This run uses the IHP SG13G2 PDK with a modified .lib file. The gates' delay, capacitance and power values were changed, so the results differ from those of the original IHP SG13G2. The other PDK files (.lef, .gds, wire RC) are unchanged.

File: src/rtl/snake_pkg.sv
// Shared types, grid constants and move arithmetic for the snake body and its occupancy map.
package snake_pkg;
  localparam int GRID_W      = 32;
  localparam int GRID_H      = 24;
  localparam int CELL        = 20;
  localparam int MAX_LEN     = 32;
  localparam int PTR_W       = $clog2(MAX_LEN);
  localparam int INIT_LEN    = 3;
  localparam int STEP_FRAMES = 8;
  localparam int OCC_N       = GRID_W * GRID_H;
  localparam int INIT_X      = 5;
  localparam int INIT_Y      = 12;

  typedef enum logic [1:0] {DIR_R = 2'd0, DIR_D = 2'd1, DIR_L = 2'd2, DIR_U = 2'd3} dir_t;
  typedef enum logic [1:0] {ST_WAIT, ST_CHECK, ST_COMMIT, ST_DEAD} state_t;

  // Signed so a step off the left/top edge shows up as -1; read back unsigned it is simply out of range.
  typedef logic signed [5:0] coord_t;

  typedef struct packed {
    coord_t x;
    coord_t y;
  } pos_t;

  function automatic pos_t step(input pos_t p, input dir_t d);
    pos_t n;
    n = p;
    case (d)
      DIR_R:   n.x = p.x + 6'sd1;
      DIR_D:   n.y = p.y + 6'sd1;
      DIR_L:   n.x = p.x - 6'sd1;
      default: n.y = p.y - 6'sd1;
    endcase
    return n;
  endfunction

  function automatic dir_t opposite(input dir_t d);
    return dir_t'(d ^ 2'b10);
  endfunction

  function automatic pos_t init_seg(input int i);
    pos_t p;
    p.x = coord_t'(INIT_X + i);
    p.y = coord_t'(INIT_Y);
    return p;
  endfunction
endpackage

File: src/rtl/snake_occupancy.sv
// Grid occupancy bitmap: registered set/clear ports (set wins on the same cell), two combinational reads.
// Out-of-grid reads return 0, so negative or overflowing coordinates never alias onto a real cell.
module snake_occupancy
  import snake_pkg::*;
(
  input  logic       clk,
  input  logic       rst,
  input  logic       set_en,
  input  pos_t       set_pos,
  input  logic       clr_en,
  input  pos_t       clr_pos,
  input  pos_t       chk_pos,
  output logic       chk_occ,
  input  logic [5:0] pix_cx,
  input  logic [5:0] pix_cy,
  output logic       pix_occ
);
  localparam int IDX_W = $clog2(OCC_N);

  function automatic logic [IDX_W-1:0] cell_idx(input logic [5:0] x, input logic [5:0] y);
    return IDX_W'(int'(y) * GRID_W + int'(x));
  endfunction

  function automatic logic in_grid(input logic [5:0] x, input logic [5:0] y);
    return (x < 6'(GRID_W)) && (y < 6'(GRID_H));
  endfunction

  function automatic logic [OCC_N-1:0] init_map();
    logic [OCC_N-1:0] m;
    m = '0;
    for (int i = 0; i < INIT_LEN; i++) m[cell_idx(6'(INIT_X + i), 6'(INIT_Y))] = 1'b1;
    return m;
  endfunction

  localparam logic [OCC_N-1:0] OCC_INIT = init_map();

  logic [OCC_N-1:0] occ;

  always_ff @(posedge clk or negedge rst) begin
    if (!rst) begin
      occ <= OCC_INIT;
    end else begin
      // Later assignment wins, so a set on the cell being cleared keeps it occupied.
      if (clr_en) occ[cell_idx(clr_pos.x, clr_pos.y)] <= 1'b0;
      if (set_en) occ[cell_idx(set_pos.x, set_pos.y)] <= 1'b1;
    end
  end

  assign chk_occ = in_grid(chk_pos.x, chk_pos.y) && occ[cell_idx(chk_pos.x, chk_pos.y)];
  assign pix_occ = in_grid(pix_cx, pix_cy) && occ[cell_idx(pix_cx, pix_cy)];
endmodule

File: src/rtl/snake_body.sv
// Snake body: move FSM, segment ring buffer, collision detect, food handshake and per-pixel snake mask.
// One move per STEP_FRAMES frame ticks (CHECK then COMMIT); DEAD is left only through reset.
module snake_body
  import snake_pkg::*;
(
  input  logic       clk,
  input  logic       rst,
  input  logic       frame_tick,
  input  logic [1:0] dir_in,
  input  logic [9:0] hpos,
  input  logic [9:0] vpos,
  input  logic [4:0] food_h,
  input  logic [4:0] food_v,
  output logic       new_food_flag,
  output logic       snake_loc,
  output logic       game_over,
  output logic [5:0] length
);
  localparam logic [PTR_W-1:0] PTR_ONE   = PTR_W'(1);
  localparam logic [7:0]       FCNT_LAST = 8'(STEP_FRAMES - 1);

  state_t           state, state_nxt;
  dir_t             dir, dir_req;
  pos_t             seg_buf [MAX_LEN];
  logic [PTR_W-1:0] head_ptr, tail_ptr;
  logic [7:0]       fcnt;
  logic             step_pend;
  pos_t             nxt_pos;
  logic             nxt_grow, nxt_eat;

  pos_t       head, tail, cand, food_pos;
  logic [5:0] cand_xu, cand_yu;
  logic       wall, eat, grow, self_hit, chk_occ;
  logic       tick_wrap, do_check, do_commit;
  logic [5:0] pix_cx, pix_cy;
  logic       pix_occ, pix_inside;

  assign head     = seg_buf[head_ptr];
  assign tail     = seg_buf[tail_ptr];
  assign cand     = step(head, dir_req);
  assign food_pos = {1'b0, food_h, 1'b0, food_v};
  assign cand_xu  = cand.x;
  assign cand_yu  = cand.y;

  assign wall     = (cand_xu >= 6'(GRID_W)) || (cand_yu >= 6'(GRID_H));
  assign eat      = (cand == food_pos);
  assign grow     = eat && (length < 6'(MAX_LEN));
  // Stepping onto the tail is legal unless the tail stays put because we grow.
  assign self_hit = chk_occ && !((cand == tail) && !grow);

  // Every STEP_FRAMES-th tick (counter already at its last value) requests a move.
  assign tick_wrap = frame_tick && (fcnt == FCNT_LAST);
  assign game_over = (state == ST_DEAD);

  always_ff @(posedge clk or negedge rst) begin
    if (!rst) state <= ST_WAIT;
    else      state <= state_nxt;
  end

  always_comb begin
    state_nxt = state;
    do_check  = 1'b0;
    do_commit = 1'b0;
    case (state)
      ST_WAIT:   if (tick_wrap || step_pend) state_nxt = ST_CHECK;
      ST_CHECK: begin
        do_check  = 1'b1;
        state_nxt = (wall || self_hit) ? ST_DEAD : ST_COMMIT;
      end
      ST_COMMIT: begin
        do_commit = 1'b1;
        state_nxt = ST_WAIT;
      end
      ST_DEAD:   state_nxt = ST_DEAD;
      default:   state_nxt = ST_WAIT;
    endcase
  end

  // A wrap seen outside WAIT is parked so no move is ever dropped.
  always_ff @(posedge clk or negedge rst) begin
    if (!rst) begin
      fcnt      <= '0;
      step_pend <= 1'b0;
    end else if (state != ST_DEAD) begin
      if (frame_tick) fcnt <= tick_wrap ? '0 : fcnt + 8'd1;
      if (state == ST_WAIT) step_pend <= step_pend && tick_wrap;
      else                  step_pend <= step_pend || tick_wrap;
    end
  end

  always_ff @(posedge clk or negedge rst) begin
    if (!rst) begin
      dir     <= DIR_R;
      dir_req <= DIR_R;
    end else begin
      if (dir_t'(dir_in) != opposite(dir)) dir_req <= dir_t'(dir_in);
      if (do_check) dir <= dir_req;
    end
  end

  always_ff @(posedge clk or negedge rst) begin
    if (!rst) begin
      for (int i = 0; i < MAX_LEN; i++) seg_buf[i] <= (i < INIT_LEN) ? init_seg(i) : pos_t'('0);
      head_ptr      <= PTR_W'(INIT_LEN - 1);
      tail_ptr      <= '0;
      length        <= 6'(INIT_LEN);
      nxt_pos       <= '0;
      nxt_grow      <= 1'b0;
      nxt_eat       <= 1'b0;
      new_food_flag <= 1'b0;
    end else begin
      if (do_check) begin
        nxt_pos  <= cand;
        nxt_grow <= grow;
        nxt_eat  <= eat;
      end
      if (do_commit) begin
        head_ptr                    <= head_ptr + PTR_ONE;
        seg_buf[head_ptr + PTR_ONE] <= nxt_pos;
        if (nxt_grow) length   <= length + 6'd1;
        else          tail_ptr <= tail_ptr + PTR_ONE;
      end
      if (do_commit && nxt_eat) new_food_flag <= 1'b1;
      else if (frame_tick)      new_food_flag <= 1'b0;
    end
  end

  snake_occupancy u_occ (
    .clk     (clk),
    .rst     (rst),
    .set_en  (do_commit),
    .set_pos (nxt_pos),
    .clr_en  (do_commit && !nxt_grow),
    .clr_pos (tail),
    .chk_pos (cand),
    .chk_occ (chk_occ),
    .pix_cx  (pix_cx),
    .pix_cy  (pix_cy),
    .pix_occ (pix_occ)
  );

  // Cell edges (multiples of CELL) are excluded, matching the food mask.
  assign pix_cx     = 6'(hpos / 10'(CELL));
  assign pix_cy     = 6'(vpos / 10'(CELL));
  assign pix_inside = (hpos > 10'(pix_cx) * 10'(CELL)) && (vpos > 10'(pix_cy) * 10'(CELL));
  assign snake_loc  = pix_occ && pix_inside;
endmodule

File: config.mk
export PLATFORM = ihp-sg13g2
export DESIGN_NAME = snake_body
export DESIGN_NICKNAME = d
export VERILOG_FILES = /design/src/rtl/snake_pkg.sv /design/src/rtl/snake_occupancy.sv /design/src/rtl/snake_body.sv
export SDC_FILE = /design/constraint.sdc
export NUM_CORES = 2
export LEC_CHECK = 0
export BUFFER_PORTS_ARGS = -buffer_cell sg13g2_buf_2
export CELL_PAD_IN_SITES_DETAIL_PLACEMENT = 1
export CELL_PAD_IN_SITES_GLOBAL_PLACEMENT = 1
export CORE_ASPECT_RATIO = 0.5
export CORE_MARGIN = 22
export CORE_UTILIZATION = 23
export CTS_CLUSTER_DIAMETER = 80
export DETAILED_ROUTE_END_ITERATION = 7
export LIB_FILES = /design/modified/sg13g2_stdcell_typ_1p20V_25C.lib
export PLACE_DENSITY_LB_ADDON = 0.12
export RECOVER_POWER = 100
export SYNTH_ARGS = -nofsm -noshare
export SYNTH_HDL_FRONTEND = slang
export SYNTH_HIERARCHICAL = 1
export SYNTH_SLANG_ARGS = --single-unit
File: constraint.sdc
create_clock -name clk -period 8.7 [get_ports clk]
set_clock_uncertainty 0.2 [all_clocks]
set_input_delay 2.175 -clock clk [delete_from_list [all_inputs] [get_ports clk]]
set_output_delay 2.175 -clock clk [all_outputs]
set_load 0.01 [all_outputs]
File: ihp-sg13g2_excerpts/config.mk
# From ihp-sg13g2/config.mk (excerpt)
# A value set with ?= is a default, which the design's own settings replace.
export DONT_USE_CELLS += \
sg13g2_lgcp_1 \
sg13g2_sighold \
sg13g2_slgcp_1 \
sg13g2_dfrbp_2
export MIN_ROUTING_LAYER    ?= Metal2
export MAX_ROUTING_LAYER    ?= Metal5
File: ihp-sg13g2_excerpts/tech.lef
# From ihp-sg13g2/lef/sg13g2_tech.lef (excerpt)
LAYER Metal2
  TYPE ROUTING ;
  DIRECTION VERTICAL ;
  PITCH 0.48 ;
  WIDTH 0.20 ;
END Metal2
LAYER Metal3
  TYPE ROUTING ;
  DIRECTION HORIZONTAL ;
  PITCH 0.42 ;
  WIDTH 0.20 ;
END Metal3
LAYER Metal4
  TYPE ROUTING ;
  DIRECTION VERTICAL ;
  PITCH 0.48 ;
  WIDTH 0.20 ;
END Metal4
LAYER Metal5
  TYPE ROUTING ;
  DIRECTION HORIZONTAL ;
  PITCH 0.42 ;
  WIDTH 0.20 ;
END Metal5
# From ihp-sg13g2/lef/sg13g2_stdcell.lef (excerpt)
SITE CoreSite
  CLASS CORE ;
  SIZE 0.48 BY 3.78 ;
END CoreSite
File: ihp-sg13g2_excerpts/setRC.tcl
# From ihp-sg13g2/setRC.tcl (excerpt)
# Resistance in kohm and capacitance in pF, per um of wire. Final timing uses extracted values instead.
set_layer_rc -layer Metal2 -resistance 2.53519E-03 -capacitance 1.69121E-04
set_layer_rc -layer Metal3 -resistance 1.54329E-03 -capacitance 1.82832E-04
set_layer_rc -layer Metal4 -resistance 6.31424E-04 -capacitance 1.66454E-04
set_layer_rc -layer Metal5 -resistance 6.84051E-04 -capacitance 8.57431E-05
set_wire_rc -signal -resistance 2.07259E-03 -capacitance 1.73072E-04
set_wire_rc -clock -resistance 2.48603E-03 -capacitance 1.44812E-04
File: ihp-sg13g2_excerpts/modified/cells.lib
/* modified .lib (not the original values) */
/* An excerpt, not the whole library; the values are the modified ones that the flow read. It holds,
   for a selection of cell families, the type with the most total area after synthesis. Some cells
   of the worst setup path after synthesis are included. Some of that path's arcs have their delay
   table, with only the index points near the path's slews and loads. Of an arc's conditions, only
   those that set its delay on the path are kept. Further tables are examples, with their first few
   index points only. Everything else is left out. */
/* /design/modified/sg13g2_stdcell_typ_1p20V_25C.lib (modified) */
library (sg13g2_stdcell_typ_1p20V_25C) {
  delay_model : table_lookup;
  capacitive_load_unit (1,pf);
  leakage_power_unit : "1pW";
  time_unit : "1ns";
  voltage_unit : "1V";
  nom_voltage : 1.2;
  power_lut_template (POWER_7x7ds1) {
    variable_1 : input_transition_time;
    variable_2 : total_output_net_capacitance;
  }
  lu_table_template (TIMING_DELAY_7x7ds1) {
    variable_1 : input_net_transition;
    variable_2 : total_output_net_capacitance;
  }
  power_lut_template (passive_POWER_7x1ds1) {
    variable_1 : input_transition_time;
  }
  cell (sg13g2_a21oi_1) {
    area : 9.072;
    pin (Y) {
      direction : "output";
      function : "!((A1*A2)+B1)";
      timing () {
        related_pin : "A1";
        timing_sense : negative_unate;
        timing_type : combinational;
        cell_rise (TIMING_DELAY_7x7ds1) {
          index_1 ("0.0186, 0.0966");
          index_2 ("0.001, 0.0234");
          values ( \
            "0.0403428, 0.153685", \
            "0.0624771, 0.181599" \
          );
        }
      }
    }
    pin (A1) {
      direction : "input";
      capacitance : 0.00316462;
    }
    pin (A2) {
      direction : "input";
      capacitance : 0.00320196;
    }
    pin (B1) {
      direction : "input";
      capacitance : 0.0030222;
    }
  }
  cell (sg13g2_a22oi_1) {
    area : 10.8486;
    cell_leakage_power : 81.9304;
    pin (Y) {
      direction : "output";
      function : "!((A1*A2)+(B1*B2))";
    }
    pin (A1) {
      direction : "input";
      capacitance : 0.00325879;
    }
    pin (A2) {
      direction : "input";
      capacitance : 0.00325047;
    }
    pin (B1) {
      direction : "input";
      capacitance : 0.00318976;
    }
    pin (B2) {
      direction : "input";
      capacitance : 0.00316616;
    }
  }
  cell (sg13g2_and2_1) {
    area : 9.072;
    cell_leakage_power : 99.0792;
    pin (X) {
      direction : "output";
      function : "(A*B)";
    }
    pin (A) {
      direction : "input";
      capacitance : 0.00305107;
    }
    pin (B) {
      direction : "input";
      capacitance : 0.00304334;
    }
  }
  cell (sg13g2_and3_1) {
    area : 12.7008;
    pin (X) {
      direction : "output";
      function : "(A*B*C)";
      timing () {
        related_pin : "C";
        timing_sense : positive_unate;
        timing_type : combinational;
        cell_fall (TIMING_DELAY_7x7ds1) {
          index_1 ("0.0186, 0.0966");
          index_2 ("0.001, 0.0234, 0.039");
          values ( \
            "0.0629036, 0.116305, 0.148482", \
            "0.0979142, 0.15197, 0.184271" \
          );
        }
      }
    }
    pin (A) {
      direction : "input";
      capacitance : 0.00304286;
    }
    pin (B) {
      direction : "input";
      capacitance : 0.00301729;
    }
    pin (C) {
      direction : "input";
      capacitance : 0.00302698;
    }
  }
  cell (sg13g2_buf_2) {
    area : 9.072;
    cell_leakage_power : 101.665;
    pin (X) {
      direction : "output";
      function : "A";
    }
    pin (A) {
      direction : "input";
      capacitance : 0.00348362;
    }
  }
  cell (sg13g2_buf_8) {
    area : 23.5872;
    pin (X) {
      direction : "output";
      function : "A";
      timing () {
        related_pin : "A";
        timing_sense : positive_unate;
        timing_type : combinational;
        cell_rise (TIMING_DELAY_7x7ds1) {
          index_1 ("0.0186, 0.0966, 0.174, 0.3294");
          index_2 ("0.001, 0.1872");
          values ( \
            "0.0592226, 0.136434", \
            "0.0992992, 0.177757", \
            "0.125373, 0.205911", \
            "0.163075, 0.248344" \
          );
        }
      }
    }
    pin (A) {
      direction : "input";
      capacitance : 0.0113925;
    }
  }
  cell (sg13g2_dfrbpq_1) {
    area : 48.9888;
    cell_leakage_power : 393.097;
    pin (Q) {
      direction : "output";
      function : "IQ";
      timing () {
        related_pin : "CLK";
        timing_sense : non_unate;
        timing_type : rising_edge;
        cell_rise (TIMING_DELAY_7x7ds1) {
          index_1 ("0.0186, 0.0966, 0.174");
          index_2 ("0.001, 0.0234");
          values ( \
            "0.200079, 0.283592", \
            "0.24817, 0.332419", \
            "0.281027, 0.36512" \
          );
        }
      }
    }
    pin (CLK) {
      direction : "input";
      capacitance : 0.00254811;
      internal_power () {
        rise_power (passive_POWER_7x1ds1) {
          index_1 ("0.0186, 0.0966, 0.174");
          values ( \
            "0.00629668, 0.00607648, 0.00609153" \
          );
        }
      }
    }
    pin (D) {
      direction : "input";
      capacitance : 0.00130605;
    }
    pin (RESET_B) {
      direction : "input";
      capacitance : 0.00467973;
    }
    ff (IQ,IQN) {
      clear : "RESET_B'";
      clocked_on : "CLK";
      next_state : "D";
    }
  }
  cell (sg13g2_inv_1) {
    area : 5.4432;
    cell_leakage_power : 37.1719;
    pin (Y) {
      direction : "output";
      function : "!(A)";
      timing () {
        related_pin : "A";
        timing_sense : negative_unate;
        timing_type : combinational;
        cell_rise (TIMING_DELAY_7x7ds1) {
          index_1 ("0.0186, 0.0966, 0.174, 0.3294");
          index_2 ("0.001, 0.0234");
          values ( \
            "0.0242663, 0.100178", \
            "0.0470034, 0.150307", \
            "0.058362, 0.190015", \
            "0.072511, 0.251443" \
          );
        }
      }
    }
    pin (A) {
      direction : "input";
      capacitance : 0.00358431;
    }
  }
  cell (sg13g2_mux4_1) {
    area : 38.1024;
    cell_leakage_power : 223.188;
    pin (X) {
      direction : "output";
      function : "(A0*(!S0*!S1))+(A1*(S0*!S1))+(A2*(!S0*S1))+(A3*(S0*S1))";
      timing () {
        related_pin : "S0";
        timing_sense : negative_unate;
        timing_type : combinational;
        when : "(A2 * !A3 * S1)";
        cell_fall (TIMING_DELAY_7x7ds1) {
          index_1 ("0.0186, 0.0966, 0.174");
          index_2 ("0.001, 0.0234");
          values ( \
            "0.255234, 0.36127", \
            "0.307101, 0.412953", \
            "0.340187, 0.445924" \
          );
        }
      }
      internal_power () {
        related_pin : "S1";
        rise_power (POWER_7x7ds1) {
          index_1 ("0.0186, 0.0966, 0.174");
          index_2 ("0.001, 0.0234, 0.039");
          values ( \
            "0.00490807, 0.00510554, 0.0051357", \
            "0.00510171, 0.0053409, 0.00535661", \
            "0.0052812, 0.00546211, 0.00550963" \
          );
        }
      }
    }
    pin (A0) {
      direction : "input";
      capacitance : 0.00375624;
    }
    pin (A1) {
      direction : "input";
      capacitance : 0.00372565;
    }
    pin (A2) {
      direction : "input";
      capacitance : 0.00375442;
    }
    pin (A3) {
      direction : "input";
      capacitance : 0.00383779;
    }
    pin (S0) {
      direction : "input";
      capacitance : 0.0111359;
    }
    pin (S1) {
      direction : "input";
      capacitance : 0.00677437;
    }
  }
  cell (sg13g2_nand2_1) {
    area : 7.2576;
    cell_leakage_power : 50.3723;
    pin (Y) {
      direction : "output";
      function : "!(A*B)";
    }
    pin (A) {
      direction : "input";
      capacitance : 0.00352083;
    }
    pin (B) {
      direction : "input";
      capacitance : 0.00363331;
    }
  }
  cell (sg13g2_nand3_1) {
    area : 9.072;
    pin (Y) {
      direction : "output";
      function : "!(A*B*C)";
      timing () {
        related_pin : "C";
        timing_sense : negative_unate;
        timing_type : combinational;
        cell_fall (TIMING_DELAY_7x7ds1) {
          index_1 ("0.0966, 0.174, 0.3294");
          index_2 ("0.001, 0.0234");
          values ( \
            "0.110248, 0.297605", \
            "0.132852, 0.332743", \
            "0.163921, 0.392921" \
          );
        }
      }
    }
    pin (A) {
      direction : "input";
      capacitance : 0.00351332;
    }
    pin (B) {
      direction : "input";
      capacitance : 0.00367158;
    }
    pin (C) {
      direction : "input";
      capacitance : 0.00363459;
    }
  }
  cell (sg13g2_nor2_1) {
    area : 7.2576;
    cell_leakage_power : 63.8511;
    pin (Y) {
      direction : "output";
      function : "!(A+B)";
      timing () {
        related_pin : "A";
        timing_sense : negative_unate;
        timing_type : combinational;
        cell_rise (TIMING_DELAY_7x7ds1) {
          index_1 ("0.0186, 0.0966");
          index_2 ("0.001, 0.0234");
          values ( \
            "0.0444648, 0.183292", \
            "0.0695472, 0.216282" \
          );
        }
      }
    }
    pin (A) {
      direction : "input";
      capacitance : 0.00328393;
    }
    pin (B) {
      direction : "input";
      capacitance : 0.00315258;
    }
  }
  cell (sg13g2_o21ai_1) {
    area : 9.072;
    cell_leakage_power : 103.845;
    pin (Y) {
      direction : "output";
      function : "!((A1+A2)*B1)";
      timing () {
        related_pin : "A2";
        timing_sense : negative_unate;
        timing_type : combinational;
        cell_rise (TIMING_DELAY_7x7ds1) {
          index_1 ("0.0966, 0.174, 0.3294");
          index_2 ("0.001, 0.0234, 0.039");
          values ( \
            "0.0896553, 0.257032, 0.36691", \
            "0.110713, 0.292531, 0.402856", \
            "0.141093, 0.358522, 0.475349" \
          );
        }
      }
      internal_power () {
        related_pin : "B1";
        rise_power (POWER_7x7ds1) {
          index_1 ("0.0186, 0.0966");
          index_2 ("0.001, 0.0234");
          values ( \
            "0.00150174, 0.00195714", \
            "0.00136574, 0.00174785" \
          );
        }
      }
    }
    pin (A1) {
      direction : "input";
      capacitance : 0.00451788;
    }
    pin (A2) {
      direction : "input";
      capacitance : 0.0044764;
    }
    pin (B1) {
      direction : "input";
      capacitance : 0.0043009;
    }
  }
  cell (sg13g2_or2_1) {
    area : 9.072;
    cell_leakage_power : 89.6181;
    pin (X) {
      direction : "output";
      function : "(A+B)";
      timing () {
        related_pin : "A";
        timing_sense : positive_unate;
        timing_type : combinational;
        cell_rise (TIMING_DELAY_7x7ds1) {
          index_1 ("0.0186, 0.0966");
          index_2 ("0.001, 0.0234");
          values ( \
            "0.0501664, 0.108883", \
            "0.0832421, 0.142425" \
          );
        }
      }
    }
    pin (A) {
      direction : "input";
      capacitance : 0.00264156;
    }
    pin (B) {
      direction : "input";
      capacitance : 0.00245792;
    }
  }
  cell (sg13g2_xnor2_1) {
    area : 14.5152;
    cell_leakage_power : 101.279;
    pin (Y) {
      direction : "output";
      function : "!(A^B)";
      timing () {
        related_pin : "A";
        timing_sense : non_unate;
        timing_type : combinational;
        cell_rise (TIMING_DELAY_7x7ds1) {
          index_1 ("0.0186, 0.0966");
          index_2 ("0.001, 0.0234, 0.039");
          values ( \
            "0.0576599, 0.1976, 0.292928", \
            "0.0868541, 0.231698, 0.327412" \
          );
        }
      }
    }
    pin (A) {
      direction : "input";
      capacitance : 0.00713967;
    }
    pin (B) {
      direction : "input";
      capacitance : 0.00646215;
    }
  }
}
(results with the modified .lib)
=== After elaboration in Yosys (flattened, before gate mapping) ===
Cells that the tools add are included.

* Output and inout bits: 9
* Latch bits: 0
* Memory bits (writable): 0
* Flip-flop bits (word level): 1198
* Memory bits (read-only): 0
* Memories: 0
* Logic and storage cells: 191
* Bits of input ports: 35

* Multiplexer cells: 30
* Shifts and indexed selects: 0
* Order comparisons: 19
* Multipliers: 2
* Add/sub/neg operators: 12
* Bitwise gates (word level): 8
* Reduce and logical (&&, ||, !) cells: 29
* Equal/unequal tests: 11
* Divide/modulo/power cells: 2

{| class="wikitable"
|+ Operators by type and width
! operator !! number
|-
| 2-to-1 mux 768 bit || 2
|-
| AND 768 bit || 1
|-
| NOT 768 bit || 1
|-
| OR 768 bit || 1
|-
| bitwise mux 384 bit || 1
|-
| binary-select mux 12 bit (select 5 bit) || 2
|-
| demux 12 bit (select 5 bit) || 1
|-
| 2-to-1 mux 12 bit || 5
|-
| < comparator 10 x 11 -> 1 bit, second input constant || 4
|-
| adder 10 x 6 -> 10 bit || 4
|-
| >= comparator 6 bit, second input constant || 4
|-
| case mux 6 bit (2 select lines) || 2
|-
| binary-select mux 1 bit (select 10 bit) || 2
|-
| demux 1 bit (select 10 bit) || 2
|-
| divider 10 x 5 -> 10 bit, second input constant || 2
|-
| >= comparator 10 x 1 -> 1 bit, second input constant || 2
|-
| greater-than comparator 10 bit || 2
|-
| < comparator 6 bit, second input constant || 3
|-
| NOT 5 -> 6 bit || 3
|-
| logical AND 1 bit || 16
|-
| multiplier 6 x 3 -> 8 bit, second input constant || 2
|-
| adder 6 x 2 -> 6 bit, second input constant || 2
|-
| equality test 12 x 11 -> 1 bit || 1
|-
| equality test 12 bit || 1
|-
| other kinds (23) || 47
|}

=== Logic depth before layout (Yosys ltp) ===
* Depth after elaboration: 15
* Gate-level depth with buffers: 27
* Mapped depth without buffers: 21

=== Hierarchy ===
The synthesis kept the hierarchy.

{| class="wikitable"
|+ Modules (own cells, without submodules)
! module !! area an instance (um2) !! times used !! cells each !! seq. area each (um2)
|-
| snake_occupancy || 80409.2 || 1 || 3892 || 37623.4
|-
| snake_body || 45003.9 || 1 || 1918 || 21065.2
|}

=== Worst setup path after synthesis ===
OpenSTA, ideal clock, no wires.

* Path kind: input-to-output
* From: input hpos[5]
* To: output snake_loc
* Slack: 1078 ps
* Data arrival time: 5247 ps
* Data required time: 6325 ps
* Path buffers: 5
* Cell stages on the path: 24
* Cells stage by stage: buf_1 > inv_1 > nand2_1 > o21ai_1 > a21oi_1 > a21oi_1 > nand2_1 > nand2b_1 > xnor2_1 > nand2_1 > and3_1 > o21ai_1 > buf_8 > buf_16 > buf_4 > buf_8 > mux4_1 > mux4_1 > a221oi_1 > nand3_1 > a21oi_1 > o21ai_1 > inv_1 > a221oi_1

* Word-level cells in the longest chain between the ends: 6
* Elaborated cells on any way between the ends: 11
* Classes of those cells: add/sub: 1; mul: 1; div: 1; order compare: 2; mux: 2; reduce/logical: 4

{| class="wikitable"
|+ Ends and longest elaborated chain
! element !! line !! text
|-
| start, declared || snake_body.sv:10 || <nowiki>input logic [9:0] hpos,</nowiki>
|-
| divider 10 x 5 -> 10 bit (*) || snake_body.sv:143 || <nowiki>assign pix_cx = 6'(hpos / 10'(CELL));</nowiki>
|-
| named net pix_cx[2] || snake_body.sv:35 || <nowiki>logic [5:0] pix_cx, pix_cy;</nowiki>
|-
| adder 10 x 6 -> 10 bit || snake_occupancy.sv:21 || <nowiki>return IDX_W'(int'(y) * GRID_W + int'(x));</nowiki>
|-
| binary-select mux 1 bit (select 10 bit) || snake_occupancy.sv:50 || <nowiki>assign pix_occ = in_grid(pix_cx, pix_cy) && occ[cell_idx(pix_cx, pix_cy)];</nowiki>
|-
| 2-to-1 mux 1 bit (implied by the code) || snake_occupancy.sv:50 ||
|-
| logical AND 1 bit (*) || snake_occupancy.sv:50 ||
|-
| named net pix_occ || snake_body.sv:36 || <nowiki>logic pix_occ, pix_inside;</nowiki>
|-
| logical AND 1 bit (*) || snake_body.sv:146 || <nowiki>assign snake_loc = pix_occ && pix_inside;</nowiki>
|-
| end, declared || snake_body.sv:15 || <nowiki>output logic snake_loc,</nowiki>
|}

The timed path passes the listed nets; every way through them passes the cells marked *. The select of a mux whose other input is x is not followed.

=== Worst setup path in the final report ===
* From: input hpos[4]
* To: output snake_loc

The elaborated chain is that of the path after synthesis.

=== Use of the excerpt's cells after synthesis ===
{| class="wikitable"
|+ Instances and area
! cell !! number !! total area (um2)
|-
| dfrbpq_1 || 1198 || 58688.6
|-
| mux4_1 || 634 || 24156.9
|-
| o21ai_1 || 1636 || 14841.8
|-
| buf_2 || 297 || 2694.4
|-
| buf_8 || 85 || 2004.9
|-
| nand2_1 || 198 || 1437.0
|-
| xnor2_1 || 69 || 1001.5
|-
| nor2_1 || 134 || 972.5
|-
| nand3_1 || 70 || 635.0
|-
| a22oi_1 || 48 || 520.7
|-
| a21oi_1 || 53 || 480.8
|-
| inv_1 || 68 || 370.1
|-
| and2_1 || 25 || 226.8
|-
| or2_1 || 19 || 172.4
|-
| and3_1 || 11 || 139.7
|-
| types not in the excerpt (24) || 1265 || 17069.9
|-
| total || 5810 || 125413.1
|}

=== Worst setup path after synthesis, arc by arc ===
OpenSTA, ideal clock, no wires.

* Path kind: input-to-output
* Input arrival: 2.1750 ns

{| class="wikitable"
|+ Arcs
! cell !! arc !! edges !! input slew (ns) !! fanout !! load capacitance (pF) !! arc delay (ns)
|-
| buf_1 || A->X || fall->fall || 0.0000 || 10 || 0.0391 || 0.1429
|-
| inv_1 || A->Y || fall->rise || 0.1340 || 5 || 0.0181 || 0.1416
|-
| nand2_1 || B->Y || rise->fall || 0.1168 || 4 || 0.0129 || 0.1617
|-
| o21ai_1 || A2->Y || fall->rise || 0.1225 || 1 || 0.0031 || 0.1131
|-
| a21oi_1 || A1->Y || rise->fall || 0.0847 || 1 || 0.0030 || 0.0631
|-
| a21oi_1 || B1->Y || fall->rise || 0.0425 || 1 || 0.0038 || 0.0598
|-
| nand2_1 || B->Y || rise->fall || 0.0534 || 2 || 0.0083 || 0.1037
|-
| nand2b_1 || B->Y || fall->rise || 0.0897 || 1 || 0.0072 || 0.0959
|-
| xnor2_1 || A->Y || rise->rise || 0.0751 || 5 || 0.0233 || 0.2214
|-
| nand2_1 || B->Y || rise->fall || 0.2357 || 1 || 0.0030 || 0.1239
|-
| and3_1 || C->X || fall->fall || 0.0744 || 1 || 0.0044 || 0.0961
|-
| o21ai_1 || A1->Y || fall->rise || 0.0251 || 1 || 0.0116 || 0.1463
|-
| buf_8 || A->X || rise->rise || 0.1532 || 4 || 0.0514 || 0.1400
|-
| buf_16 || A->X || rise->rise || 0.0468 || 9 || 0.0916 || 0.0929
|-
| buf_4 || A->X || rise->rise || 0.0399 || 10 || 0.1118 || 0.1812
|-
| buf_8 || A->X || rise->rise || 0.1327 || 10 || 0.1327 || 0.1676
|-
| mux4_1 || S0->X || rise->fall || 0.0854 || 1 || 0.0037 || 0.3124
|-
| mux4_1 || A2->X || fall->fall || 0.0534 || 1 || 0.0031 || 0.2511
|-
| a221oi_1 || B1->Y || fall->rise || 0.0521 || 1 || 0.0038 || 0.1135
|-
| nand3_1 || C->Y || rise->fall || 0.1016 || 1 || 0.0032 || 0.1302
|-
| a21oi_1 || A1->Y || fall->rise || 0.0784 || 1 || 0.0044 || 0.0753
|-
| o21ai_1 || B1->Y || rise->fall || 0.0562 || 1 || 0.0035 || 0.0533
|-
| inv_1 || A->Y || fall->rise || 0.0466 || 1 || 0.0031 || 0.0404
|-
| a221oi_1 || C1->Y || rise->fall || 0.0314 || 1 || 0.0100 || 0.0442
|}

* Data arrival time: 5.2466 ns
* Data required time: 6.3250 ns
* Slack: 1.0784 ns

(results with the modified .lib)
==> flow_metrics.py <==
metrics = {
    "status": {
        "status": "finished, violations left",
        "violations": "max-fanout violations, negative setup slack",
    },
    "power_and_ir_drop": {
        "irDropWorstVdd_mv": 2.53,
        "total_power_mw": 23.8,
        "p_per_area_mw_per_mm2": 176,
        "p_leak_nw": 12200,
    },
    "clock_network": {
        "cts_hold_buf": 0,
        "cts_buffers": 197,
        "ctsRootBufferMaster": "buf_16",
        "cts_max_path_buffers": 4,
        "cts_max_level": 5,
        "clkSlewWorstSetupHoldPaths_ps": 30,
        "cts.sink_count": 1198,
        "clk_latency_ps": 480,
        "cts_tree": "done",
    },
    "synthesis": {
        "ys_warn_count": 4,
        "synth_xor_area_share_pct": 0.984,
        "ys_seq_elements": 1198,
        "avgSynthCellArea_um2": 21.6,
        "ys.flop_type": "dfrbpq_1",
        "synth_top_cell_by_area": "dfrbpq_1",
        "syn_nets": 5845,
        "synth_area_mm2": 0.125,
        "yosys.cell_types.count": 39,
        "synth.top_cell.area_share_pct": 46.8,
        "seq_area_frac_synth_pct": 46.8,
        "synth_area_leaders": "dfrbpq_1 (47%), mux4_1 (19%), o21ai_1 (12%)",
        "synthCells": 5810,
        "synth-simple-area-share_pct": 5.34,
        "yosysMostFrequentCell": "o21ai_1",
        "synthTopCellsByCount": "o21ai_1 (1,636), dfrbpq_1 (1,198), mux4_1 (634)",
        "synth-compound-area-share_pct": 13.1,
        "synth_comb_area_leader": "multiplexers",
        "synth_mux_area_share_pct": 26.7,
    },
    "detailed_routing": {
        "drt_iter0_drc": 3610,
        "drc": 0,
        "vias_per_cell": 8.45,
        "metal4_length_mm": 11.5,
        "dr.max_layer_used": "Metal5",
        "drt_wl_total_mm": 482,
        "dr.pass1.iters": 7,
        "ant_nets": 0,
        "dr_wl_metal3_mm": 243,
        "wl_metal2_mm": 226,
        "vias": 54500,
        "wire_per_inst_um": 74.9,
    },
    "cells_and_area": {
        "seq_area_mm2": 0.0587,
        "fillers": 37400,
        "layout-drive-gt1-share_pct": 6.01,
        "fin_nets": 6453,
        "multi_input_area_mm2": 0.0578,
        "final_core_util_pct": 25.1,
        "final_area_mm2": 0.136,
        "fin_cells": 6444,
        "synthToLayoutAreaGrowth_pct": 8.18,
    },
    "floorplanning": {
        "floorplan.die_area_mm2": 0.616,
        "coreArea_mm2": 0.541,
        "start_util_pct": 23.2,
        "ioPinCount": 44,
        "fp-row-count": 137,
        "die_w_mm": 1.09,
        "die_y_um": 566,
        "tap-cell-count": 0,
    },
    "place": {
        "port_buffers": 43,
        "dp_cells": 6201,
        "routabilityCongestion": 0.489,
        "dp_hpwl_mm": 371,
        "dp_slack_ps": -478,
        "place_area_mm2": 0.126,
    },
    "sta": {
        "period_needed_ps": 8750,
        "final_max_slew_viol_count": 0,
        "rsz0062_at_grt": "yes",
        "worst_pin_slew_ps": 1770,
        "hold_viol": 0,
        "setup_viol": 1,
        "fmax_mhz": 114,
        "max_slew_margin_pct": 29.5,
        "drv_fanout": 1,
        "fin_crit_sh_pct": 101,
        "fin_ws_ps": -47.8,
    },
    "min_path": {
        "holdPathEnd": "step_pend",
        "hold_class": "flop to flop",
        "min_from": "step_pend",
        "hold_depth": 2,
    },
    "global_routing": {
        "grt_max_degree": 9,
        "grt_pass1_vias": 57300,
        "antenna_found_initial": 4,
        "grt_pass1_wl_mm": 635,
        "grtUsageTotal_pct": 9.70,
        "grt-ovfl-total": 0,
    },
    "setup_path": {
        "arrival_ps": 6370,
        "rr_endpoint": "state[0]",
        "reg2reg_depth": 20,
        "r2r_slack_ps": 770,
        "regToRegStartpoint": "head_ptr[0]",
        "crit_path_max_fanout": 5,
        "worstSetupPathType": "input pin to output port",
        "critical_path_required_ps": 6330,
        "critPathCaptureType": "output port",
        "startpoint_type": "input pin",
    },
    "flow_run": {
        "maxCapViolCount": 0,
    },
}
routing by layer:
layer   vias up  track usage (%)
Metal3     1303             17.8
Metal5        -            0.103
Metal4       75            0.258
Metal1    24600                -
Metal2    28500             20.9
metrics by stage:
step                      setup TNS (ps)  hold WS, ps
after floorplan                        0          124
after global placement              -567          137
after detailed placement            -478          149
after CTS                          -63.0          161
after global routing                -336          188
final                              -47.8          160
layout make-up:
| class | count | area share (%) |
|---|---|---|
| diodes | 2 | 0.00802 |
| clock buffers | 218 | 6.87 |
| clock inverters | 5 | 0.0321 |
| inverters | 73 | 0.325 |
| multi-input cells | 3773 | 42.6 |
| flip-flops and latches | 1198 | 43.3 |
| repair buffers | 1175 | 6.88 |
power by group:
group	switching, mW	internal, mW
combinational	8.02	4.95
sequential	0.668	4.96
clock	2.07	3.14
cell families (layout without fill, tap and decap cells):
kind of cell / after synthesis / count (layout)
other: 0 / 2
AND/OR/NAND/NOR: 762 / 762
buffers and inverters: 839 / 1471
multiplexers: 1145 / 1145
AO/OA/AOI/OAI: 1781 / 1781
flip-flops: 1198 / 1198
XOR/XNOR: 85 / 85
cell usage in the layout, fill, tap and decap left out, types with 3 or more instances in the layout:
master,instances
xnor2_1,69
inv_4,4
or3_1,5
and4_1,10
and2_1,25
mux2_1,510
inv_1,65
a21oi_1,51
xor2_1,16
a21o_1,9
nor4_2,3
buf_8,24
buf_2,93
dfrbpq_1,1198
or4_1,5
buf_1,1043
nand4_1,29
nor2b_2,4
nand3b_1,8
nor2_2,6
nor2_1,131
a22oi_1,48
nand2b_1,77
or2_1,19
inv_2,7
o21ai_1,1636
a221oi_1,35
nor2b_1,51
nor4_1,30
nand2_1,194
buf_16,204
nand2_2,6
nand3_1,70
buf_4,29
mux4_1,634
nor3_1,76
and3_1,11
timing repair:
item / 4_1_cts / 5_1_grt
setup buffers: 16 / 3
endpoints found under the setup margin: 1 / 1
pin swaps: 11 / 14
gates resized for setup: 40 / 12
worst max path at each step:
| stage | from | cells after the start | end | slack (ps) |
|---|---|---|---|---|
| 6_report | hpos[4] | 25 | snake_loc | -50 |
| 5_1_grt | hpos[4] | 25 | snake_loc | -340 |
| 4_1_cts | hpos[5] | 25 | snake_loc | -60 |
| 3_5_place_dp | hpos[5] | 28 | snake_loc | -480 |
| 3_3_place_gp | hpos[5] | 28 | snake_loc | -570 |
| 2_1_floorplan | hpos[5] | 24 | snake_loc | 1080 |
critical path: stages:
cell and delay (ps):
buf_8 70, o21ai_1 130, o21ai_1 90, nor2b_2 110, o21ai_1 150, nand2_2 140, nand2b_1 110, xnor2_1 220
nand2_1 140, and3_1 100, o21ai_1 190, buf_8 180, buf_1 220, buf_2 190, buf_2 180, mux4_1 370
mux4_1 280, mux2_1 250, a22oi_1 140, nand3_1 300, a21oi_1 120, o21ai_1 200, inv_2 130, a221oi_1 60
buf_2 120
sequential cells by signal, indices dropped and copies added (netlist names):
register       flops
state              2
u_occ/occ        768
tail_ptr           5
seg_buf          384
dir                2
length             6
nxt_eat            1
nxt_grow           1
fcnt               8
nxt_pos           12
head_ptr           5
step_pend          1
dir_req            2
new_food_flag      1
Power figures use the tool's default switching activity.
